<file path="src/rtl/out_bcd_display.sv">
// Output-port display reader: free-running double-dabble conversion of a 32-bit register value
// into active-low seven-segment patterns, republished every 34 cycles.
module out_bcd_display #(
  parameter int unsigned DIGITS = 8,
  parameter bit          SIGNED = 1'b0,
  parameter bit          BLANK  = 1'b1
) (
  input  logic                  clock,
  input  logic                  reset,
  input  logic [31:0]           value,
  output logic [7*DIGITS-1:0]   seg,
  output logic                  valid,
  output logic                  frame,
  output logic                  overflow,
  output logic                  negative
);

  typedef enum logic [1:0] {
    StCapture,
    StShift,
    StPublish
  } state_t;

  localparam logic [6:0] SegBlank = 7'b1111111;
  localparam logic [6:0] SegMinus = 7'b0111111;

  state_t stateQ, stateD;

  logic [31:0]         binQ;
  logic [39:0]         bcdQ;
  logic [4:0]          cntQ;
  logic                negQ;
  logic [7*DIGITS-1:0] segQ;
  logic                validQ;
  logic                frameQ;
  logic                ovfQ;
  logic                negOutQ;

  logic [31:0]         magnitude;
  logic [38:0]         bcdAdj;
  logic [39:0]         bcdNext;
  logic [31:0]         binNext;
  logic [7*DIGITS-1:0] segNext;
  logic                ovfNext;

  function automatic logic [6:0] encodeDigit(input logic [3:0] d);
    logic [6:0] pat;
    pat = SegBlank;
    case (d)
      4'd0:    pat = 7'b1000000;
      4'd1:    pat = 7'b1111001;
      4'd2:    pat = 7'b0100100;
      4'd3:    pat = 7'b0110000;
      4'd4:    pat = 7'b0011001;
      4'd5:    pat = 7'b0010010;
      4'd6:    pat = 7'b0000010;
      4'd7:    pat = 7'b1111000;
      4'd8:    pat = 7'b0000000;
      4'd9:    pat = 7'b0010000;
      default: pat = SegBlank;
    endcase
    return pat;
  endfunction

  // Two's-complement magnitude; -2^31 naturally yields 2147483648 as unsigned.
  always_comb begin
    magnitude = value;
    if (SIGNED && value[31]) begin
      magnitude = 32'(~value + 32'd1);
    end
  end

  // Nibble 9 never reaches 5 before the final shift (2^32 < 5e9), so only its low bits move up.
  always_comb begin
    bcdAdj = '0;
    for (int k = 0; k < 9; k++) begin
      if (bcdQ[4*k +: 4] >= 4'd5) begin
        bcdAdj[4*k +: 4] = bcdQ[4*k +: 4] + 4'd3;
      end else begin
        bcdAdj[4*k +: 4] = bcdQ[4*k +: 4];
      end
    end
    bcdAdj[38:36] = bcdQ[38:36];
    bcdNext = {bcdAdj, binQ[31]};
    binNext = {binQ[30:0], 1'b0};
  end

  always_comb begin
    stateD = stateQ;
    unique case (stateQ)
      StCapture: stateD = StShift;
      StShift:   stateD = (cntQ == 5'd31) ? StPublish : StShift;
      StPublish: stateD = StCapture;
      default:   stateD = StCapture;
    endcase
  end

  // Publish-side decode: leading-zero blanking, minus placement and overflow detection.
  always_comb begin
    int unsigned msd;
    msd     = 0;
    ovfNext = 1'b0;
    segNext = '1;
    for (int k = 0; k < int'(DIGITS); k++) begin
      if (bcdQ[4*k +: 4] != 4'd0) begin
        msd = k;
      end
    end
    for (int k = int'(DIGITS); k < 10; k++) begin
      if (bcdQ[4*k +: 4] != 4'd0) begin
        ovfNext = 1'b1;
      end
    end
    for (int k = 0; k < int'(DIGITS); k++) begin
      if (BLANK && (k > int'(msd))) begin
        segNext[7*k +: 7] = (negQ && (k == int'(msd) + 1)) ? SegMinus : SegBlank;
      end else begin
        segNext[7*k +: 7] = encodeDigit(bcdQ[4*k +: 4]);
      end
    end
  end

  always_ff @(posedge clock) begin
    if (!reset) begin
      stateQ  <= StCapture;
      cntQ    <= '0;
      binQ    <= '0;
      bcdQ    <= '0;
      negQ    <= 1'b0;
      segQ    <= '1;
      validQ  <= 1'b0;
      frameQ  <= 1'b0;
      ovfQ    <= 1'b0;
      negOutQ <= 1'b0;
    end else begin
      stateQ <= stateD;
      frameQ <= 1'b0;
      unique case (stateQ)
        StCapture: begin
          binQ <= magnitude;
          negQ <= SIGNED && value[31];
          bcdQ <= '0;
          cntQ <= '0;
        end
        StShift: begin
          binQ <= binNext;
          bcdQ <= bcdNext;
          cntQ <= cntQ + 5'd1;
        end
        StPublish: begin
          segQ    <= segNext;
          ovfQ    <= ovfNext;
          negOutQ <= negQ;
          validQ  <= 1'b1;
          frameQ  <= 1'b1;
        end
        default: ;
      endcase
    end
  end

  assign seg      = segQ;
  assign valid    = validQ;
  assign frame    = frameQ;
  assign overflow = ovfQ;
  assign negative = SIGNED ? negOutQ : 1'b0;

endmodule

</file>
<file path="config.mk">
export PLATFORM = asap7
export DESIGN_NAME = out_bcd_display
export DESIGN_NICKNAME = d
export VERILOG_FILES = /design/src/rtl/out_bcd_display.sv
export SDC_FILE = /design/constraint.sdc
export NUM_CORES = 1
export LEC_CHECK = 0
export ABC_AREA = 1
export BUFFER_PORTS_ARGS = -buffer_cell BUFx2_ASAP7_75t_R
export CAP_MARGIN = 20
export CORE_MARGIN = 2
export CORE_UTILIZATION = 30
export CORNER = BC
export CTS_CLUSTER_SIZE = 16
export DETAILED_ROUTE_END_ITERATION = 7
export GPL_ROUTABILITY_DRIVEN = 1
export SLEW_MARGIN = 20
export SYNTH_ARGS = -nofsm -noshare
export SYNTH_HDL_FRONTEND = slang
export SYNTH_SLANG_ARGS = --single-unit
export TNS_END_PERCENT = 5
</file>
<file path="constraint.sdc">
# times in ps, capacitances in fF
create_clock -name clock -period 650 [get_ports clock]
set_input_delay 32.5 -clock clock [delete_from_list [all_inputs] [get_ports clock]]
set_output_delay 32.5 -clock clock [all_outputs]
set_load 2 [all_outputs]
</file>
* Word level (Yosys, flattened, before mapping)
Memories as Yosys holds them, arrays and structs flattened. A register that Yosys moved wholly into a read port is not among the register bits.
Index checks and enable logic that the tools add are counted.
** Word-level totals
- Memory bits (read-only) :: 896
- Flip-flop bits (word level) :: 138
- Bits of input ports :: 34
- Memories kept :: 8
- Logic and storage cells :: 104
** Operators by class
- Reductions and logical operators :: 12
- $add $sub $neg :: 10
- Eq/ne operators :: 3
- Muxes and demuxes :: 46
- Magnitude comparators :: 17
** Memory list
- (no name shown) :: words 16, width 7, read ports 1, clocked after memory_dff 1, write ports 0, line 49 : case (d)
- (no name shown) :: words 16, width 7, read ports 1, clocked after memory_dff 1, write ports 0, line 49
- (no name shown) :: words 16, width 7, read ports 1, clocked after memory_dff 1, write ports 0, line 49
- (no name shown) :: words 16, width 7, read ports 1, clocked after memory_dff 1, write ports 0, line 49
- (no name shown) :: words 16, width 7, read ports 1, clocked after memory_dff 1, write ports 0, line 49
- (no name shown) :: words 16, width 7, read ports 1, clocked after memory_dff 1, write ports 0, line 49
- +2 memories
** Operators with widths (count)
- $mux W32 :: 6
- $gt A4 B32 Y1 const A :: 4
- $mux W4 :: 23
- $pmux W40 S2 :: 1
- $gt A3 B32 Y1 const A :: 2
- $pmux W32 S2 :: 1
- $mux W7 :: 8
- $add A4 B2 Y4 const B :: 9
- $ge A4 B3 Y1 const B :: 9
- $reduce_bool A4 Y1 :: 9
- $gt A1 B32 Y1 const A :: 1
- $gt A2 B32 Y1 const A :: 1
- $pmux W5 S2 :: 1
- $add A5 B1 Y5 const B :: 1
- $eq A5 B5 Y1 const B :: 1
- $mux W1 :: 4
- $pmux W2 S2 :: 1
- $eq A2 B1 Y1 const B :: 1
- $eq A2 B2 Y1 const B :: 1
- $logic_not A2 Y1 :: 1
- $mux W2 :: 1
- $reduce_bool A2 Y1 :: 1
- $logic_not A1 Y1 :: 1

* Logic depth before layout (Yosys ltp)
Gate-level depths: netlist (run 1).
- Depth in word-level cells :: 10
- Depth in mapped cells :: 11

* Worst setup path after synthesis (run 1)
OpenSTA, ideal clock, no wires.
- Kind :: register -> register
- Start point :: reg stateQ[0]
- End point :: reg (tool-made name)
- Data required time :: 639.4 ps
- Period minus slack after synthesis :: 212.4 ps
- Data arrival time :: 201.8 ps
- Path buffers :: 1
- Stages on the path, launching flop included :: 11
- Slack :: 437.6 ps
- Path through :: DFFHQNx1 INVx2 NAND2x2 INVx3 BUFx3 NAND2x1 OAI22x1 NAND2x1 NOR2x2 INVx4 OAI21x1
** RTL lines
- start, declared :: line 27 : state_t stateQ, stateD;
- start signal, assigned :: line 125 : stateQ <= StCapture;
- start signal, assigned :: line 136 : stateQ <= stateD;

* Worst setup path in the final report (run 1)
- Start point :: reg stateQ[1]
- End point :: reg segQ[33] (netlist: seg[33])
** On the way
- Word-level cells in the longest chain between the ends :: 1
** RTL lines
- $eq A2 B2 Y1 :: line 138 : unique case (stateQ)
- end signal, assigned :: line 151 : segQ <= segNext;
- end, declared :: line 33 : logic [7*DIGITS-1:0] segQ;
No other way between the ends.
A chain may end at the register's enable or synchronous reset.

==> out/metrics.csv, run 1 <==
metric,value,unit
core_area,449.2,um^2
worstSkewPairLatency,70,ps
hp-start,value[4],
end_kind,flip-flop,
dr_wl_m3,1.255,mm
nets,1241,
start_util,30.58,%
setup_tns,0,ps
post_cts.repair.setup_buffers,0,
wl,2.652,mm
clkSinkCount,187,
setup_viol,0,
async_flop_share,0,%
path_buf_inv,3,
finalClockSkew,14.23,ps
power_switching,235.1,uW
cap_violations,0,
numPortBuffers,92,
ys_seq_elements,187,
ir_drop,0.002959,V
grt_pass1_wl,4.273,mm
cp-endpoint,seg[33]$_SDFFE_PN1P_,
worstSetupStartpointType,flip-flop,
cp.depth,6,
synth_cell_type_count,42,
post-route-period-util,64.53,%
grt_max_degree,68,
ios,94,
min_path_type,input port to flip-flop,
grt_pass1_vias,8488,
vias,9003,
worstPathArrival,478,ps
startpoint,stateQ[1]$_SDFF_PN0_,
place_hpwl,1.853,mm
cts_buffers,17,
p_sw_share,23.51,%
dpl_cell_area,144.1,um^2
final_common_cell,DFFHQNx1,
n_antenna_cell,0,
pwr-share-seq,44.4,%
synth_warnings,1,
clockPowerShare,51.2,%
cp_top_family,buffers and inverters,
std_cell_rows,78,
first_pass_iters,3,
cp_slowest_cell,INVx1,
leakagePower,0.1013,uW
combPwrFrac,4.4,%
finalHoldViolCount,0,
grt_overflow_total,0,
rsz0062_at_grt,no,
r2r_end,seg[33]$_SDFFE_PN1P_,
ant_nets,0,
drc,0,
r2r_slack,231,ps
syn_nets,1120,
clockRootBuffer,BUFx8,
synthesis.area,137.4,um^2
final_layout_size_suffix_gt1_share,23.63,%
cts.clk_slew.worst_paths,12,ps
status,completed,
required,708,ps
vias_per_cell,6.548,
die_w,25.40,um
grt_usage,5.019,%
max_freq,2.384,GHz
cts_max_level,4,
synth_flop_cell,DFFHQNx1,
wl_per_cell,1.929,um
max_stage_delay,88,ps
m2Wirelength,1.167,mm
final_cell_mix,"187 x DFFHQNx1, 184 x INVx1, 157 x BUFx2, 129 x NAND2x1, 106 x AO21x1",
slew_headroom,20.71,%
synth_area_per_cell,0.1265,um^2
path_cells,BUFx3 > NOR2x1 > INVx1 > BUFx3 > AO21x1 > AO21x1,
die_area,645.0,um^2
power_density,6347,nW/um^2
gp_congestion,0.5387,
path_class,flip-flop to flip-flop,
clock_path_buffers,2,
cts_tree,done,
period_needed,419.5,ps
drv_slew,0,
synthCells,1086,
syn2layout_area_growth,14.71,%
drt_iter0_drc,165,
cellInternalPower,764.8,uW
die_h,25.40,um
route.m4.wl,170,um
r2r_cells,6,
timing.rr.start,stateQ[1]$_SDFF_PN0_,
seq_area_frac_synth,39.70,%
tightest_slew,253.7,ps
fin_area,157.6,um^2
crit_fanout,30,
Yosys cell counts, drive strengths merged (9+ instances only):
| cell type | count | area share [%] |
|---|---|---|
| INV | 200 | 6.6 |
| AOI21 | 51 | 4.3 |
| XOR2 | 11 | 1.3 |
| NAND2 | 139 | 9.3 |
| DFFHQN | 187 | 40 |
| NOR2 | 80 | 5.3 |
| AND3 | 10 | 0.64 |
| AO22 | 25 | 2.4 |
| AO32 | 12 | 1.0 |
| BUF | 58 | 3.5 |
| OAI21 | 85 | 7.2 |
| AND2 | 30 | 2.0 |
| AO21 | 108 | 6.9 |
| OR3 | 9 | 0.57 |
| AOI221 | 32 | 4.8 |
worst reg2reg max path: stages, from the launching register on:
cell	delay [ps]
DFFHQNx1	80
BUFx3	48
NOR2x1	87
INVx1	89
BUFx3	50
AO21x1	44
AO21x1	17
per-layer routing:
layer / up-vias / global-route usage [%] / part of all wire, %
M7: - / 0 / 0
M3: 318 / 9.671 / 47
M6: 0 / 0 / 0
M5: 0 / 1.128 / 2.2
M2: 4866 / 11.70 / 44
M4: 60 / 1.974 / 6.4
M1: 3759 / - / -
worst min-delay path by stage:
stage                                 end  slack, ps  depth (start not counted)
floorplan           binQ[10]$_SDFFE_PN0P_         37                          2
global placement    binQ[26]$_SDFFE_PN0P_         40                          1
detailed placement  binQ[19]$_SDFFE_PN0P_         39                          1
CTS                 binQ[21]$_SDFFE_PN0P_          5                          5
global route         binQ[4]$_SDFFE_PN0P_          3                          5
finish               binQ[4]$_SDFFE_PN0P_          4                          5
power by group through the flow:
stage	logic (uW)	registers, uW	clock network, uW
6_report	43.6	444	512
5_1_grt	45.9	444	533
4_1_cts	43.6	444	517
3_5_place_dp	34.9	458	0
3_3_place_gp	34.8	458	0
2_1_floorplan	28.9	457	0
area by class of cell:
| type | instances | area [um^2] |
|---|---|---|
| Clock buffer | 20 | 6.415 |
| Clock inverter | 11 | 2.304 |
| Fill cell | 2088 | 291.6 |
| Inverter | 200 | 9.083 |
| Multi-Input combinational cell | 640 | 68.93 |
| Sequential cell | 187 | 54.53 |
| Tap cell | 156 | 4.549 |
| Tie cell | 1 | 0.04374 |
| Timing Repair Buffer | 160 | 11.71 |
repair_timing:
| action | 4_1_cts | 5_1_grt |
|---|---|---|
| hold endpoints to repair | 45 | 0 |
| hold buffers | 65 | 0 |
| resized for setup | 0 | 0 |
kinds of logic after synthesis:
| kind of cell | share of synthesized area (%) |
|---|---|
| xor+xnor | 1.518 |
| other cells | 0.03184 |
| compound gates | 28.48 |
| fa+ha+maj | 0.09553 |
| flops | 39.70 |
| simple gates | 20.09 |
| buf+inv | 10.08 |
per-stage QoR:
stage          setup WS [ps]  hold WS (ps)  instances  power [uW]  util (%)
2_1_floorplan          437.6         37.05       1086       486.2         -
3_3_place_gp           230.7         39.54       1279       492.8     32.08
3_5_place_dp           227.6         39.04       1279       492.9     32.08
4_1_cts                229.9         5.213       1375        1005     35.08
5_1_grt                206.9         2.683       1375        1023     35.08
6_report               230.5         4.252       1375        1000     35.08
Note: power is estimated with default switching activity, not from simulation.
==> inputs of run 2 (changes only) <==
==> constraint.sdc (replaced) <==
# times in ps, capacitances in fF
create_clock -name clock -period 390 [get_ports clock]
set_input_delay 19.5 -clock clock [delete_from_list [all_inputs] [get_ports clock]]
set_output_delay 19.5 -clock clock [all_outputs]
set_load 2 [all_outputs]
==> out/metrics.csv, run 2 (synthesis results as in run 1) <==
metric,value,unit
nets,1277,
grt_pass1_wl,4.326,mm
max_freq,3.351,GHz
slew_headroom,56.92,%
finalClockSkew,6.303,ps
crit_fanout,42,
required,447,ps
syn2layout_area_growth,15.86,%
cap_violations,0,
worstSetupStartpointType,flip-flop,
cts.clk_slew.worst_paths,11,ps
die_h,25.40,um
grt_usage,5.067,%
clkSinkCount,187,
status,completed,
power_density,10130,nW/um^2
ir_drop,0.005643,V
hp-start,value[12],
final_common_cell,BUFx2,
ios,94,
dpl_cell_area,144.6,um^2
leakagePower,0.1025,uW
num-fill-cells,2037,
cts_max_level,4,
grt_max_degree,43,
ant_nets,0,
setup_viol,0,
drc,0,
period_needed,298.5,ps
wl_per_cell,1.887,um
rsz0062_at_grt,no,
vias,9122,
setup_tns,0,ps
fin_area,159.1,um^2
finalHoldViolCount,0,
grt_pass1_vias,8582,
cts_tree,done,
path_class,flip-flop to flip-flop,
die_area,645.0,um^2
final_util,35.43,%
std_cell_rows,78,
vias_per_cell,6.470,
worstPathArrival,356,ps
first_pass_iters,2,
timing.rr.start,stateQ[1]$_SDFF_PN0_,
start_util,30.58,%
gp_congestion,0.5347,
tightest_slew,137.9,ps
place_hpwl,1.881,mm
final_cell_mix,"188 x BUFx2, 187 x DFFHQNx1, 184 x INVx1, 129 x NAND2x1, 106 x AO21x1",
end_kind,flip-flop,
drt_iter0_drc,174,
numPortBuffers,92,
final_layout_size_suffix_gt1_share,25.76,%
clockRootBuffer,BUFx8,
drv_slew,0,
n_antenna_cell,0,
min_path_type,input port to flip-flop,
final_cells,1410,
dpl.cell_count,1284,
worstSkewPairLatency,62,ps
r2r_slack,92,ps
core_area,449.2,um^2
grt_overflow_total,0,
die_w,25.40,um
cts_buffers,17,
startpoint,stateQ[1]$_SDFF_PN0_,
post-route-period-util,76.53,%
wl,2.660,mm
clock_path_buffers,2,
## run 2: changes by cell type in the layout (fill, tap and decap cells not counted), sizes merged
cell,before,now
BUF,180,218
CKINVDC,5,2
## run 2: power by group
group          total (uW)  switching (uW)  leakage, uW  internal [uW]
Sequential            741            7.71       0.0281            733
Combinational        78.4            41.1       0.0675           37.2
Clock                 793             321      0.00696            472
Total                1610             369        0.102           1240
## run 2: worst paths after layout
path	endpoint	cells after the start
max reg2reg	flip-flop	10
max	flip-flop	10
min reg2reg	binQ[19]$_SDFFE_PN0P_	1
min	binQ[12]$_SDFFE_PN0P_	6
## run 2: layout make-up
cell class | count | area (um^2) | area share [%]
clock buffer | 22 | 6.240 | 3.921
sequential | 187 | 54.53 | 34.26
tie | 1 | 0.04374 | 0.02749
inverter | 200 | 9.083 | 5.708
tap | 156 | 4.549 | 2.858
timing repair buffer | 196 | 14.46 | 9.088
clock inverter | 8 | 1.298 | 0.8154
multi-input combinational | 640 | 68.93 | 43.32
## run 2: timing repair
action | CTS | global route
endpoints found under the hold margin | 32 | 0
hold buffers | 96 | 0
gates resized for setup | 0 | 0
setup buffers | 0 | 0
## run 2: metal layers
metal  track usage (%)  wire length (um)
M2               12.02              1174
M3               9.776              1257
M4               1.890               175
M5              0.9873                52
M6                   0                 0
M7                   0                 0
## run 2: critical path, cell delays in order (launching register included)
cell	delay, ps
DFFHQNx1	45
BUFx3	44
INVx2	66
NAND2x1	31
OAI21x1	16
NAND2x2	20
INVx1	18
NAND2x1	15
NOR2x1	11
NOR2x1	12
NAND2x1	8
## run 2: metrics by stage
stage                     hold slack [ps]  total power, uW  worst slack [ps]
final                               8.921             1612             91.55
after global routing                5.664             1651             75.88
after CTS                           4.521             1627             91.47
after detailed placement            37.21            820.8             87.21
after global placement              37.22            820.7             90.70
after floorplan                     24.05            810.3             177.6
==> inputs of run 3 (changes only) <==
--- a/config.mk
+++ b/config.mk
@@ -5,7 +5,7 @@
 export SDC_FILE = /design/constraint.sdc
 export NUM_CORES = 1
 export LEC_CHECK = 0
-export ABC_AREA = 1
+export ABC_AREA = 0
 export BUFFER_PORTS_ARGS = -buffer_cell BUFx2_ASAP7_75t_R
 export CAP_MARGIN = 20
 export CORE_MARGIN = 2
==> constraint.sdc (replaced) <==
# times in ps, capacitances in fF
create_clock -name clock -period 265 [get_ports clock]
set_input_delay 13.25 -clock clock [delete_from_list [all_inputs] [get_ports clock]]
set_output_delay 13.25 -clock clock [all_outputs]
set_load 2 [all_outputs]
==> out/metrics.csv, run 3 <==
metric,value,unit
slew_headroom,46.26,%
finalHoldViolCount,0,
async_flop_share,0,%
wl,2.700,mm
grt_pass1_vias,8847,
crit_fanout,12,
die_h,25.27,um
die_w,25.27,um
synth_top_area_cell,DFFHQNx1,
syn_nets,1082,
die_area,638.5,um^2
first_pass_iters,4,
power_density,14230,nW/um^2
place_hpwl,1.871,mm
min_path_type,input port to flip-flop,
core_area,445.8,um^2
ys_seq_elements,187,
seq_area_frac_synth,40.18,%
cts_max_level,4,
max_freq,4.130,GHz
m2Wirelength,1.193,mm
end_kind,flip-flop,
post_cts.repair.setup_buffers,0,
final_cell_mix,"189 x BUFx2, 185 x DFFHQNx1, 122 x NAND2x1, 108 x INVx1, 86 x AO21x1",
status,completed,
final_common_cell,BUFx2,
syn2layout_area_growth,16.38,%
setup_viol,0,
drc,0,
start_util,30.44,%
required,321,ps
clkSinkCount,187,
grt_usage,5.114,%
worstSkewPairLatency,67,ps
grt_pass1_wl,4.367,mm
synth.area.top_cells,"DFFHQNx1 40%, NAND2x1 7.9%, AO21x1 5.5%",
clock_path_buffers,2,
worstPathArrival,298,ps
dr_wl_m3,1.247,mm
nets,1242,
finalClockSkew,6.050,ps
setup_tns,0,ps
drv_slew,0,
synth_warnings,1,
std_cell_rows,78,
yosysMostFrequentCell,DFFHQNx1,
ir_drop,0.005185,V
drt_iter0_drc,241,
rsz0062_at_grt,no,
wl_per_cell,1.961,um
whs,5.277,ps
post-route-period-util,91.38,%
grt_max_degree,80,
gp_congestion,0.5474,
synth_cell_type_count,34,
vias,9474,
final_layout_size_suffix_gt1_share,35.95,%
synthesis.area,135.7,um^2
cts_resized,0,
worstSetupStartpointType,flip-flop,
cts.clk_slew.worst_paths,18,ps
path_class,flip-flop to flip-flop,
synthCells,1048,
grt_overflow_total,0,
n_antenna_cell,0,
num-fill-cells,2103,
tightest_slew,172.0,ps
synth_area_per_cell,0.1295,um^2
vias_per_cell,6.880,
synth_flop_cell,DFFHQNx1,
numPortBuffers,92,
clockRootBuffer,BUFx4,
cap_violations,0,
route.m4.wl,195,um
cts_buffers,17,
cts_tree,done,
r2r_slack,23,ps
leakagePower,0.1073,uW
ant_nets,0,
ios,94,
synth_common_cells,"187 x DFFHQNx1, 122 x NAND2x1, 110 x INVx1",
period_needed,242.2,ps
synth_top_cell_area_share,40.18,%
run 3: cell type report:
| class | count | area (um^2) | area share [%] |
|---|---|---|---|
| Timing Repair Buffer | 228 | 17.42 | 11.03 |
| Inverter | 117 | 5.249 | 3.323 |
| Tap cell | 156 | 4.549 | 2.880 |
| Tie cell | 1 | 0.04374 | 0.02769 |
| Sequential cell | 187 | 54.56 | 34.54 |
| Multi-Input combinational cell | 656 | 69.23 | 43.83 |
| Clock inverter | 9 | 1.633 | 1.034 |
| Clock buffer | 23 | 5.263 | 3.332 |
run 3: report_power, final:
| part | switching, uW | leakage (uW) | total (uW) | internal [uW] |
|---|---|---|---|---|
| registers | 7.90 | 0.0282 | 1080 | 1070 |
| clock network | 446 | 0.00594 | 1040 | 596 |
| logic | 62.2 | 0.0732 | 126 | 63.3 |
run 3: cells by family (layout without fill, tap and decap cells):
kind of cell | Yosys count | in the layout | share of synthesized area, %
AOI/OAI and AO/OA | 332 | 332 | 28.74
xor gates and xnor gates | 15 | 15 | 1.773
buffers and inverters | 204 | 377 | 8.777
DFF | 187 | 187 | 40.18
other | 1 | 1 | 0.03223
and+or+nand+nor | 309 | 309 | 20.50
run 3: worst paths after layout:
check | from | to | cells after the start
worst min register to register | bcdQ[39]$_SDFFE_PN0P_ | bcdQ[39]$_SDFFE_PN0P_ | 1
worst max-delay path | stateQ[1]$_SDFF_PN0_ | flip-flop | 6
worst min-delay path | reset | seg[28]$_SDFFE_PN1P_ | 4
worst max register to register | stateQ[1]$_SDFF_PN0_ | flip-flop | 6
run 3: repair_timing:
item / 4_1_cts / 5_1_grt
setup endpoints to repair: 0 / 0
hold buffers: 98 / 0
endpoints found under the hold margin: 50 / 0
run 3: critical path, stage by stage, from the launching register on:
cell and delay (ps):
DFFHQNx2 50, INVx2 18, OR3x1 58, OAI22x1 47, OA21x2 27, AO21x1 12, AO21x1 11
run 3: per-stage QoR:
step	cells	area (um^2)	power, uW	utilization [%]	setup slack [ps]
after floorplan	1048	135.7	1192	-	2.729
final	1377	157.9	2248	35.43	22.84
after global placement	1247	143.9	1212	32.28	26.40
after global routing	1377	157.9	2305	35.43	17.56
after detailed placement	1247	143.9	1212	32.28	23.68
after CTS	1377	157.9	2266	35.43	26.48
run 3: metal layers:
layer  GRT usage [%]  up-vias  share of wire [%]
M1                 -     3924                  -
M3             9.550      361                 46
M6                 0        0                  0
M4             1.954       66                7.2
M7                 0        -                  0
M5             1.251        0                2.4
M2             12.26     5123                 44
